<file path="src/rtl/gauss5x5_window_if.sv">
// gauss5x5_window_if: row-tap input and smoothed-pixel output bundle of the Gaussian window stage
interface gauss5x5_window_if;
  logic       in_valid;
  logic       in_sof;
  logic [7:0] d1;
  logic [7:0] d2;
  logic [7:0] d3;
  logic [7:0] d4;
  logic [7:0] d5;
  logic       out_valid;
  logic       out_sof;
  logic [7:0] out_pix;
  modport master (output in_valid, in_sof, d1, d2, d3, d4, d5, input out_valid, out_sof, out_pix);
  modport slave (input in_valid, in_sof, d1, d2, d3, d4, d5, output out_valid, out_sof, out_pix);
endinterface

</file>
<file path="src/rtl/gauss5x5_window.sv">
// gauss5x5_window: separable 1-4-6-4-1 Gaussian over a 5x5 window built from line-buffer taps,
// with pixels whose window is incomplete or wraps a line forced to BORDER_VAL
module gauss5x5_window #(
  parameter int         IMG_W      = 514,
  parameter int         IMG_H      = 480,
  parameter logic [7:0] BORDER_VAL = 8'd0
) (
  input logic clk,
  input logic rst,
  gauss5x5_window_if.slave bus
);
  localparam int CW = $clog2(IMG_W);
  localparam int RW = $clog2(IMG_H);
  logic [CW-1:0] r_col, w_col;
  logic [RW-1:0] r_row, w_row;
  logic [11:0]   r_v [5];
  logic [11:0]   w_vsum;
  logic          r_s1_valid, r_s1_sof, r_s1_border;
  logic [15:0]   r_hsum;
  logic          r_s2_valid, r_s2_sof, r_s2_border;
  logic          r_valid, r_sof;
  logic [7:0]    r_pix;
  // counters hold the position of the next pixel; sof overrides it with (0,0)
  assign w_col  = bus.in_sof ? '0 : r_col;
  assign w_row  = bus.in_sof ? '0 : r_row;
  assign w_vsum = 12'(bus.d1) + 12'(bus.d2) * 12'd4 + 12'(bus.d3) * 12'd6
                + 12'(bus.d4) * 12'd4 + 12'(bus.d5);
  always_ff @(posedge clk or negedge rst) begin
    if (!rst) begin
      r_col       <= '0;
      r_row       <= '0;
      r_v         <= '{default: '0};
      r_s1_valid  <= 1'b0;
      r_s1_sof    <= 1'b0;
      r_s1_border <= 1'b0;
      r_hsum      <= '0;
      r_s2_valid  <= 1'b0;
      r_s2_sof    <= 1'b0;
      r_s2_border <= 1'b0;
      r_valid     <= 1'b0;
      r_sof       <= 1'b0;
      r_pix       <= '0;
    end else begin
      r_s1_valid <= bus.in_valid;
      r_s1_sof   <= bus.in_valid && bus.in_sof;
      if (bus.in_valid) begin
        r_v         <= '{r_v[1], r_v[2], r_v[3], r_v[4], w_vsum};
        r_s1_border <= (w_row < RW'(4)) || (w_col < CW'(4));
        r_col       <= (w_col == CW'(IMG_W - 1)) ? '0 : w_col + CW'(1);
        r_row       <= (w_col != CW'(IMG_W - 1)) ? w_row :
                       (w_row == RW'(IMG_H - 1)) ? '0 : w_row + RW'(1);
      end
      r_hsum      <= 16'(r_v[0]) + 16'(r_v[1]) * 16'd4 + 16'(r_v[2]) * 16'd6
                   + 16'(r_v[3]) * 16'd4 + 16'(r_v[4]);
      r_s2_valid  <= r_s1_valid;
      r_s2_sof    <= r_s1_sof;
      r_s2_border <= r_s1_border;
      r_valid     <= r_s2_valid;
      r_sof       <= r_s2_sof;
      if (r_s2_valid) r_pix <= r_s2_border ? BORDER_VAL : 8'((17'(r_hsum) + 17'd128) >> 8);
    end
  end
  assign bus.out_valid = r_valid;
  assign bus.out_sof   = r_sof;
  assign bus.out_pix   = r_pix;
endmodule

</file>
<file path="src/flat_wrapper.sv">
// flat-port wrapper written by rule: the top's interface ports become plain ports
module gauss5x5_window_flat 
#(
  parameter int         IMG_W      = 514,
  parameter int         IMG_H      = 480,
  parameter logic [7:0] BORDER_VAL = 8'd0
)
  (clk, rst, bus_in_valid, bus_in_sof, bus_d1, bus_d2, bus_d3, bus_d4, bus_d5, bus_out_valid, bus_out_sof, bus_out_pix);
  gauss5x5_window_if bus_i ();
  input logic clk;
  input logic rst;
  input wire logic [$bits(bus_i.in_valid)-1:0] bus_in_valid;
  input wire logic [$bits(bus_i.in_sof)-1:0] bus_in_sof;
  input wire logic [$bits(bus_i.d1)-1:0] bus_d1;
  input wire logic [$bits(bus_i.d2)-1:0] bus_d2;
  input wire logic [$bits(bus_i.d3)-1:0] bus_d3;
  input wire logic [$bits(bus_i.d4)-1:0] bus_d4;
  input wire logic [$bits(bus_i.d5)-1:0] bus_d5;
  output wire logic [$bits(bus_i.out_valid)-1:0] bus_out_valid;
  output wire logic [$bits(bus_i.out_sof)-1:0] bus_out_sof;
  output wire logic [$bits(bus_i.out_pix)-1:0] bus_out_pix;
  assign bus_i.in_valid = bus_in_valid;
  assign bus_i.in_sof = bus_in_sof;
  assign bus_i.d1 = bus_d1;
  assign bus_i.d2 = bus_d2;
  assign bus_i.d3 = bus_d3;
  assign bus_i.d4 = bus_d4;
  assign bus_i.d5 = bus_d5;
  assign bus_out_valid = bus_i.out_valid;
  assign bus_out_sof = bus_i.out_sof;
  assign bus_out_pix = bus_i.out_pix;
  gauss5x5_window #(.IMG_W(IMG_W), .IMG_H(IMG_H), .BORDER_VAL(BORDER_VAL)) u_core (.clk(clk), .rst(rst), .bus(bus_i));
endmodule
</file>
<file path="config.mk">
export PLATFORM = ihp-sg13g2
export DESIGN_NAME = gauss5x5_window_flat
export DESIGN_NICKNAME = d
export VERILOG_FILES = /design/src/rtl/gauss5x5_window_if.sv /design/src/rtl/gauss5x5_window.sv /design/src/flat_wrapper.sv
export SDC_FILE = /design/constraint.sdc
export NUM_CORES = 1
export LEC_CHECK = 0
export BUFFER_PORTS_ARGS = -buffer_cell sg13g2_buf_4
export CORE_ASPECT_RATIO = 0.6
export CORE_MARGIN = 20
export CORE_UTILIZATION = 40
export CTS_BUF_LIST = sg13g2_buf_8 sg13g2_buf_16
export DETAILED_ROUTE_END_ITERATION = 7
export GPL_ROUTABILITY_DRIVEN = 0
export SLEW_MARGIN = 5
export SYNTH_ARGS = -nofsm -noshare
export SYNTH_HDL_FRONTEND = slang
export SYNTH_SLANG_ARGS = --single-unit
</file>
<file path="constraint.sdc">
create_clock -name clk -period 3.67 [get_ports clk]
set_input_delay 0.734 -clock clk [delete_from_list [all_inputs] [get_ports clk]]
set_output_delay 0.734 -clock clk [all_outputs]
set_load 0.005 [all_outputs]
</file>
==> qor.txt, run 1 <==
DRT
--------------------------------------------------------------------------------------
Via density                                                                       6.31
Number of remaining DRC errors                                                       0
First-iteration detailed-routing DRC count                                         296
Routed length per placed instance                                         23.2 microns
Vias after detailed routing                                                       7537
Count of TritonRoute iterations in the first routing pass                            4
Wire length on Metal2                                                     12100 microns
Sum of Metal4 wire segment lengths after detailed routing                  261 microns
Antenna-violating nets left                                                          0
Total Routed Length                                                       27700 microns
Total length of routed Metal3 wires                                       15400 microns

FINAL LAYOUT
--------------------------------------------------------------------------------------
Number of filler cells placed in the layout                                       2399
Fraction of layout cells with a size suffix above 1                             0.0669
Nets@finish                                                                       1233
Antenna diode count                                                                  0
Synth-to-layout area growth                                                      6.80%

TIMING
--------------------------------------------------------------------------------------
Maximum clock rate                                                             302 MHz
Transition time at the pin with the least slew margin                         0.354 ns
Number of max-fanout violations in the final report                                  1
Sum Neg Setup Slack                                                               0 ns
Time the worst path needs with I/O delays and setup                            3.31 ns
Final worst clock skew                                                       0.0144 ns
Ratio of final minimum period to clock period                                    0.902
Hold violation total from the final report                                           0
Worst rel slew slack                                                             0.859
Count of pins over their slew limit                                                  0
Unrepaired setup endpoints after global routing                                     no
Final Setup Violations                                                               0

WORST SETUP PATH
--------------------------------------------------------------------------------------
Kind of start point of the critical path                                      register
Arrival time worst endpoint                                                    3.48 ns
Kind of end point of the critical path                                        register
Cell with the largest stage delay on the worst path                            a22oi_1
Crit Path Max Fanout                                                                 8
Register-to-Register Path Depth                                                     16
Kind of critical path                                                     register to register
Cell Chain, Critical Path                                                 a22oi_1 > or3_1 > nand3_1 > nand3_1 > a22oi_1 > xnor2_1 > a21o_2 > nand4_1 > and3_1 > o21ai_1 > nand3_1 > o21ai_1 > nor2b_2 > o21ai_1 > a221oi_1 > xor2_1
Slowest stage delay, CP                                                        0.32 ns
Worst EP required                                                              3.84 ns

FLOORPLANNING
--------------------------------------------------------------------------------------
Height of the die                                                          194 microns
Overall die width                                                          297 microns
Initial Utilization                                                              0.407
Area of the core region                                                    38800 sq um
Standard-cell row count                                                             40
IO Count                                                                            54
DIE AREA                                                                   57500 sq um
Tapcell count                                                                        0

CLOCK TREE
--------------------------------------------------------------------------------------
TritonCTS clock tree                                                             built
Clock slew seen by the registers of the worst setup and hold paths             0.03 ns
Number of buffers added to fix hold violations after cts                             0
Clk buf depth                                                                        2
Num CTS Buffers                                                                     17
Total clock sinks                                                                  104
Count of instances resized after the clock tree is built                             0
Buffer cell driving the clock tree root                                          buf_8
H-tree Lvls                                                                          4
Post-CTS Setup Bufs                                                                  0
Clk Latency, worst-skew pair                                                   0.30 ns

YOSYS
--------------------------------------------------------------------------------------
Number of register bits inferred by synthesis                                      104
Warning count from the yosys run                                                     1
Cell count after synthesis                                                        1152
Synth Area per Inst                                                         13.7 sq um
Syn Nets                                                                          1196
Number of distinct standard cells referenced by the synthesized netlist             37
Post-synthesis sequential area ratio                                             0.323
Post-synth design cell area                                                15800 sq um

OUTCOME
--------------------------------------------------------------------------------------
Violated checks                                                           fanout limit
Status                                                                    complete, but fails checks

PLACEMENT
--------------------------------------------------------------------------------------
Buffers added on ports                                                              53
Placed wire-length estimate after detailed placement                      22300 microns

WORST HOLD PATH
--------------------------------------------------------------------------------------
Worst Hold Depth                                                                     0
Path category of the worst min-delay check                                register to register

GLOBAL ROUTE
--------------------------------------------------------------------------------------
Global-route congestion overflow total                                               0
Wire length of the first global-routing pass                              44700 microns
Largest net degree at the start of global routing                                   17
Total Routing Usage GR                                                          0.0639
Via count of the first global-routing pass                                        7830
Number of antenna violations at the first check in global routing                    0

JOB
--------------------------------------------------------------------------------------
Max Cap Viol                                                                         0

[state kept, by name (all words and copies together), names as in the netlist, 8 cells and up]
signal,cells
u_core.r_v,60
u_core.r_row,9
u_core.r_col,10
u_core.bus.out_pix,8
u_core.r_hsum,9
[metal layers]
metal	global-route usage	share of wire
Metal4	0	0.0094
Metal5	0	0
Metal2	0.124	0.44
Metal3	0.130	0.56
[per-stage QoR]
step / util / setup slack (ns) / hold slack [ns] / std cells / cell area [sq um]
6_report: 0.435 / 0.358 / 0.192 / 1195 / 16900
5_1_grt: 0.435 / 0.121 / 0.196 / 1195 / 16900
4_1_cts: 0.435 / 0.411 / 0.193 / 1195 / 16900
3_5_place_dp: 0.415 / 0.458 / 0.184 / 1170 / 16100
3_3_place_gp: 0.415 / 0.597 / 0.184 / 1170 / 16100
2_1_floorplan: - / 0.684 / 0.184 / 1152 / 15800
[layout by cell type, fill, tap and decap left out, types with 20 or more instances in the layout]
master,instances
buf_4,53
nand3_1,37
dfrbpq_1,104
inv_1,63
a21o_1,29
o21ai_1,134
mux2_1,37
nand2b_1,27
xor2_1,34
or2_1,20
nand2_1,125
nor3_1,31
xnor2_1,119
nor2_1,73
buf_1,54
and2_1,25
a22oi_1,31
a21oi_1,76
[area by class of cell]
cell class,instances,area [sq um],area share
multi-input combinational,904,9520,0.564
sequential,104,5090,0.302
timing repair buffer,107,1160,0.0688
clock buffer,17,749,0.0444
inverter,55,299,0.0177
clock inverter,8,43.5,0.00258
[path summary, 6_finish.rpt]
path                                     end  slack, ns             from
min in group asynchronous    u_core.r_col[0]       0.65              rst
min reg2reg                  u_core.r_s2_sof       0.19  u_core.r_s1_sof
max                        u_core.r_hsum[13]       0.36   u_core.r_v[37]
max in group asynchronous     u_core.r_v[30]       2.22              rst
max reg2reg                u_core.r_hsum[13]       0.36   u_core.r_v[37]
min                          u_core.r_s2_sof       0.19  u_core.r_s1_sof
[cells in the mapped netlist (all sizes together)]
master / count / area [sq um]
buf: 89 / 880
and3: 9 / 114
nor2: 73 / 530
a221oi: 19 / 276
a22oi: 31 / 336
nand3b: 4 / 50.8
and4: 4 / 58.1
or3: 10 / 127
nand2: 125 / 907
inv: 55 / 299
xnor2: 119 / 1730
o21ai: 134 / 1220
nor2b: 20 / 185
a21oi: 76 / 689
mux2: 39 / 711
xor2: 34 / 494
and2: 26 / 238
nand3: 37 / 336
dfrbpq: 104 / 5090
nor4: 14 / 174
a21o: 30 / 383
nand4: 15 / 163
or4: 4 / 58.1
nand2b: 28 / 259
or2: 22 / 203
nor3: 31 / 281
[worst max-delay path: cells and delay by family, from the launching register on]
family	cells	cell delay, ns
compound gates	7	1.20
xor+xnor	2	0.40
simple gates	7	1.33
flops	1	0.23
[cells by family after synthesis]
| kind of cell | synth area share |
|---|---|
| simple gates | 0.233 |
| compound gates | 0.184 |
| xor+xnor | 0.141 |
| buf+inv | 0.0747 |
| flops | 0.323 |
| mux | 0.0450 |
Power of run 1 is left out: the tool's default activity adds up to more than one toggle a clock period on the data nets, which glitch-free logic cannot reach.
==> inputs of run 2 (changes only) <==
==> constraint.sdc (replaced) <==
create_clock -name clk -period 3.5 [get_ports clk]
set_input_delay 0.7 -clock clk [delete_from_list [all_inputs] [get_ports clk]]
set_output_delay 0.7 -clock clk [all_outputs]
set_load 0.005 [all_outputs]
==> qor.txt, run 2 (synthesized netlist as in run 1, its figures left out) <==
WORST SETUP PATH
---------------------------------------------------------------------------------
Cell Chain, Critical Path                                            a22oi_1 > or3_1 > nand3_1 > nand3_1 > a22oi_1 > xnor2_1 > a21o_2 > nand4_1 > and3_1 > o21ai_1 > nand3_1 > o21ai_1 > nor2b_2 > o21ai_1 > a221oi_1 > xor2_1
Arrival time worst endpoint                                               3.49 ns   about the same
Crit Path Max Fanout                                                            8   unchanged
Kind of cell adding the most delay to the critical path              simple AND/OR/NAND/NOR gates
Kind of start point of the critical path                                 register
Worst EP required                                                         3.68 ns   -0.16 ns
Kind of critical path                                                register to register
Slowest stage delay, CP                                                   0.32 ns   about the same
Count of buffer and inverter cells on the critical path                         0   unchanged
Cell with the largest stage delay on the worst path                       a22oi_1
Kind of end point of the critical path                                   register

JOB
---------------------------------------------------------------------------------
Max Cap Viol                                                                    0   unchanged

TIMING
---------------------------------------------------------------------------------
Hold violation total from the final report                                      0   unchanged
Smallest setup slack after layout                                        0.189 ns   -0.169 ns
Number of max-fanout violations in the final report                             1   unchanged
Transition time at the pin with the least slew margin                    0.346 ns   -0.00727 ns
Sum Neg Setup Slack                                                          0 ns   unchanged
Final Setup Violations                                                          0   unchanged
Ratio of final minimum period to clock period                               0.946   +0.0437
Maximum clock rate                                                        302 MHz   about the same
Unrepaired setup endpoints after global routing                                no
Worst rel slew slack                                                        0.862   +0.00290
Count of pins over their slew limit                                             0   unchanged
Final worst clock skew                                                 0.00983 ns   -0.00459 ns
Time the worst path needs with I/O delays and setup                       3.31 ns   -0.000587 ns

CLOCK TREE
---------------------------------------------------------------------------------
Clk Latency, worst-skew pair                                              0.31 ns   about the same
Total clock sinks                                                             104   unchanged
Clock slew seen by the registers of the worst setup and hold paths        0.03 ns   about the same
Num CTS Buffers                                                                17   unchanged
Buffer cell driving the clock tree root                                     buf_8
Post-CTS Setup Bufs                                                             0   unchanged
TritonCTS clock tree                                                        built
Count of instances resized after the clock tree is built                        0   unchanged
Clk buf depth                                                                   2   unchanged
Number of buffers added to fix hold violations after cts                        0   unchanged
H-tree Lvls                                                                     4   unchanged

FINAL LAYOUT
---------------------------------------------------------------------------------
Post-Layout Inst Area                                                 16900 sq um   about the same
Max reg flops                                                                  60   unchanged
Register with the most flip-flops                                      u_core.r_v
Largest registers                                                    u_core.r_v: 60 flops, u_core.r_col: 10 flops
Antenna diode count                                                             0   unchanged
Fraction of layout cells with a size suffix above 1                        0.0668   -0.000112
Nets@finish                                                                  1235   +0.16%
Synth-to-layout area growth                                                 6.89%   about the same
Most used cells in the layout excluding fill and tap cells           o21ai_1 (134), nand2_1 (125), xnor2_1 (119)
Finished Layout Cells                                                        1197   +0.17%
Leading cell type in the layout, fill and taps excluded                   o21ai_1

FLOORPLANNING
---------------------------------------------------------------------------------
Area of the core region                                               38800 sq um   unchanged
Height of the die                                                     194 microns   unchanged
Standard-cell row count                                                        40   unchanged
Overall die width                                                     297 microns   unchanged
Tapcell count                                                                   0   unchanged
IO Count                                                                       54   unchanged
DIE AREA                                                              57500 sq um   unchanged
Initial Utilization                                                         0.407   unchanged

DRT
---------------------------------------------------------------------------------
Routed length per placed instance                                    22.9 microns   -1.0%
Count of TritonRoute iterations in the first routing pass                       4   unchanged
First-iteration detailed-routing DRC count                                    295   -0.34%
Vias after detailed routing                                                  7552   +0.20%
Total Routed Length                                                  27500 microns   -0.85%
Antenna-violating nets left                                                     0   unchanged
Sum of Metal4 wire segment lengths after detailed routing             254 microns   -2.7%
Via density                                                                  6.31   about the same
Number of remaining DRC errors                                                  0   unchanged
Total length of routed Metal3 wires                                  15400 microns   +0.42%
Wire length on Metal2                                                11800 microns   -2.4%

OUTCOME
---------------------------------------------------------------------------------
Violated checks                                                      fanout limit
Status                                                               complete, but fails checks

WORST HOLD PATH
---------------------------------------------------------------------------------
Path category of the worst min-delay check                           register to register

GLOBAL ROUTE
---------------------------------------------------------------------------------
Via count of the first global-routing pass                                   7734   -1.2%
Number of antenna violations at the first check in global routing               0   unchanged
Wire length of the first global-routing pass                         44200 microns   -1.1%
Global-route congestion overflow total                                          0   unchanged
Total Routing Usage GR                                                     0.0633   -0.000566
Largest net degree at the start of global routing                              17   unchanged

PLACEMENT
---------------------------------------------------------------------------------
Placed wire-length estimate after detailed placement                 22400 microns   +0.49%
Placement Setup Slack                                                    0.270 ns   -0.188 ns
# placed instances                                                           1172   +0.17%
Buffers added on ports                                                         53   unchanged
Placed standard-cell area                                             16100 sq um   about the same

==> run 2: cell types whose count changed in the layout (fill, tap and decap cells not counted), sizes merged <==
cell,change
buf,+2
==> run 2: metal layers <==
layer,part of all wire,up-vias,track usage
Metal1,-,4084,-
Metal2,0.43,3387,0.122
Metal3,0.56,81,0.130
Metal4,0.0093,0,0
Metal5,0,-,0
==> run 2: through the flow <==
| stage | hold WS, ns | utilization |
|---|---|---|
| after CTS | 0.193 | 0.436 |
| after floorplan | 0.184 | - |
| after detailed placement | 0.184 | 0.415 |
| after global routing | 0.198 | 0.436 |
| final | 0.192 | 0.436 |
| after global placement | 0.184 | 0.415 |
==> run 2: layout make-up <==
cell class              instances  area [sq um]
inverters                      55           299
flip-flops and latches        104          5090
fillers                      2377         21900
multi-input cells             904          9520
clock inverters                 8          43.5
clock buffers                  17           749
repair buffers                109          1180
==> run 2: final timing paths <==
check                           startpoint                    to  slack, ns  cells after the start
setup / recovery            u_core.r_v[37]     u_core.r_hsum[13]       0.19                     16
min in group asynchronous              rst  u_core.bus.out_valid       0.60                      1
setup reg to reg            u_core.r_v[37]     u_core.r_hsum[13]       0.19                     16
max in group asynchronous              rst        u_core.r_v[41]       2.08                      4
hold reg to reg            u_core.r_s2_sof    u_core.bus.out_sof       0.19                      0
hold / removal             u_core.r_s2_sof    u_core.bus.out_sof       0.19                      0
Power of run 2 is left out for the same reason.
==> inputs of run 3 (changes only) <==
--- a/config.mk
+++ b/config.mk
@@ -8,7 +8,7 @@
 export BUFFER_PORTS_ARGS = -buffer_cell sg13g2_buf_4
 export CORE_ASPECT_RATIO = 0.6
 export CORE_MARGIN = 20
-export CORE_UTILIZATION = 40
+export CORE_UTILIZATION = 25
 export CTS_BUF_LIST = sg13g2_buf_8 sg13g2_buf_16
 export DETAILED_ROUTE_END_ITERATION = 7
 export GPL_ROUTABILITY_DRIVEN = 0
==> qor.txt, run 3 (synthesized netlist as in run 1, its figures left out) <==
OUTCOME
---------------------------------------------------------------------------------
Status                                                               complete, but fails checks
Violated checks                                                      fanout limit

TIMING
---------------------------------------------------------------------------------
Hold violation total from the final report                                      0   unchanged
Ratio of final minimum period to clock period                               0.907   -0.0390
Maximum clock rate                                                        315 MHz   +4.3%
Transition time at the pin with the least slew margin                    0.384 ns   +0.0376 ns
Sum Neg Setup Slack                                                          0 ns   unchanged
Smallest setup slack after layout                                        0.325 ns   +0.136 ns
Time the worst path needs with I/O delays and setup                       3.17 ns   -0.136 ns
Final Setup Violations                                                          0   unchanged
Count of pins over their slew limit                                             0   unchanged
Worst rel slew slack                                                        0.847   -0.0150
Unrepaired setup endpoints after global routing                                no
Number of max-fanout violations in the final report                             1   unchanged
Final worst clock skew                                                  0.0105 ns   +0.000669 ns

JOB
---------------------------------------------------------------------------------
Max Cap Viol                                                                    0   unchanged

FLOORPLANNING
---------------------------------------------------------------------------------
Area of the core region                                               61200 sq um   +58%
Standard-cell row count                                                        50   +25%
Overall die width                                                     364 microns   +23%
Initial Utilization                                                         0.258   -0.150
DIE AREA                                                              85500 sq um   +49%
IO Count                                                                       54   unchanged
Height of the die                                                     235 microns   +21%
Tapcell count                                                                   0   unchanged

DRT
---------------------------------------------------------------------------------
First-iteration detailed-routing DRC count                                    269   -8.8%
Antenna-violating nets left                                                     0   unchanged
Count of TritonRoute iterations in the first routing pass                       4   unchanged
Routed length per placed instance                                    25.0 microns   +9.0%
Via density                                                                  6.36   +0.81%
Vias after detailed routing                                                  7613   +0.81%
Number of remaining DRC errors                                                  0   unchanged
Total Routed Length                                                  29900 microns   +9.0%

GLOBAL ROUTE
---------------------------------------------------------------------------------
Number of antenna violations at the first check in global routing               0   unchanged
Global-route congestion overflow total                                          0   unchanged
Largest net degree at the start of global routing                              17   unchanged
Wire length of the first global-routing pass                         47500 microns   +7.6%
Total Routing Usage GR                                                     0.0457   -0.0176
Via count of the first global-routing pass                                   7933   +2.6%

WORST HOLD PATH
---------------------------------------------------------------------------------
Path category of the worst min-delay check                           register to register
Worst Hold Depth                                                                0   unchanged

FINAL LAYOUT
---------------------------------------------------------------------------------
Largest registers                                                    u_core.r_v: 60 flops, u_core.r_col: 10 flops
Nets@finish                                                                  1235   unchanged
Number of filler cells placed in the layout                                  4145   +74%
Finished Layout Cells                                                        1197   unchanged
Antenna diode count                                                             0   unchanged
Synth-to-layout area growth                                                 7.03%
Most used cells in the layout excluding fill and tap cells           o21ai_1 (134), nand2_1 (125), xnor2_1 (119)
Register with the most flip-flops                                      u_core.r_v
Max reg flops                                                                  60   unchanged
Leading cell type in the layout, fill and taps excluded                   o21ai_1
Fraction of layout cells with a size suffix above 1                        0.0668   unchanged

WORST SETUP PATH
---------------------------------------------------------------------------------
Worst setup path endpoint                                            u_core.r_hsum[13]
Kind of critical path                                                register to register
Beginning of the worst register-to-register path                     u_core.r_v[37]
Kind of start point of the critical path                                 register
Kind of end point of the critical path                                   register
Arrival time worst endpoint                                               3.27 ns   -0.22 ns
Slack of the worst reg-to-reg path                                        0.33 ns   +0.14 ns
Register-to-Register Path Depth                                                16   unchanged
Crit Path Max Fanout                                                            8   unchanged
Worst EP required                                                         3.59 ns   -0.09 ns
Capture point of the worst reg-to-reg path                           u_core.r_hsum[13]
Worst setup path start                                               u_core.r_v[37]

CLOCK TREE
---------------------------------------------------------------------------------
Clock slew seen by the registers of the worst setup and hold paths        0.03 ns   about the same
Num CTS Buffers                                                                17   unchanged
Number of buffers added to fix hold violations after cts                        0   unchanged
Total clock sinks                                                             104   unchanged
H-tree Lvls                                                                     4   unchanged
Count of instances resized after the clock tree is built                        0   unchanged
TritonCTS clock tree                                                        built
Post-CTS Setup Bufs                                                             0   unchanged
Clk buf depth                                                                   2   unchanged
Clk Latency, worst-skew pair                                              0.23 ns   -0.08 ns
Buffer cell driving the clock tree root                                    buf_16

PLACEMENT
---------------------------------------------------------------------------------
Placed wire-length estimate after detailed placement                 24400 microns   +9.1%
Placement Setup Slack                                                    0.295 ns   +0.0249 ns
Buffers added on ports                                                         53   unchanged
# placed instances                                                           1172   unchanged

-- run 3: cell count changes in the layout (fill, tap and decap cells not counted) --
cell	delta
buf_8	-1
buf_16	+1
-- run 3: final cells by class --
cell class,count,area [sq um],area share
Multi-Input combinational cell,904,9520,0.563
Timing Repair Buffer,109,1180,0.0696
Clock buffer,17,771,0.0456
Inverter,55,299,0.0177
Sequential cell,104,5090,0.301
Clock inverter,8,43.5,0.00258
-- run 3: how the worst min path moves through the flow --
stage                     from                 end  slack [ns]
3_3_place_gp   u_core.r_s2_sof  u_core.bus.out_sof        0.18
2_1_floorplan  u_core.r_s2_sof  u_core.bus.out_sof        0.18
3_5_place_dp   u_core.r_s2_sof  u_core.bus.out_sof        0.18
5_1_grt        u_core.r_s2_sof  u_core.bus.out_sof        0.19
6_report       u_core.r_s2_sof  u_core.bus.out_sof        0.19
4_1_cts        u_core.r_s2_sof  u_core.bus.out_sof        0.18
-- run 3: metal layers --
layer | vias up | global-route usage | wire length, microns
Metal2 | 3432 | 0.0885 | 13000
Metal1 | 4086 | - | -
Metal4 | 4 | 0 | 339
Metal3 | 91 | 0.0932 | 16600
Metal5 | - | 0 | 14
-- run 3: worst max-delay path, cell delays in order (launching register included) --
cell and delay (ns):
dfrbpq_1 0.23, a22oi_1 0.15, or3_1 0.21, nand3_1 0.13, nand3_1 0.29, a22oi_1 0.29
xnor2_1 0.22, a21o_2 0.13, nand4_1 0.24, and3_1 0.15, o21ai_1 0.11, nand3_1 0.12
o21ai_1 0.17, nor2b_2 0.16, o21ai_1 0.12, a221oi_1 0.18, xor2_1 0.13
-- run 3: stage by stage --
step | hold slack (ns) | area, sq um | utilization
6_report | 0.191 | 16900 | 0.276
5_1_grt | 0.191 | 16900 | 0.276
4_1_cts | 0.182 | 16900 | 0.276
3_5_place_dp | 0.184 | 16100 | 0.263
3_3_place_gp | 0.184 | 16100 | 0.263
2_1_floorplan | 0.184 | 15800 | -
Power of run 3 is left out for the same reason.
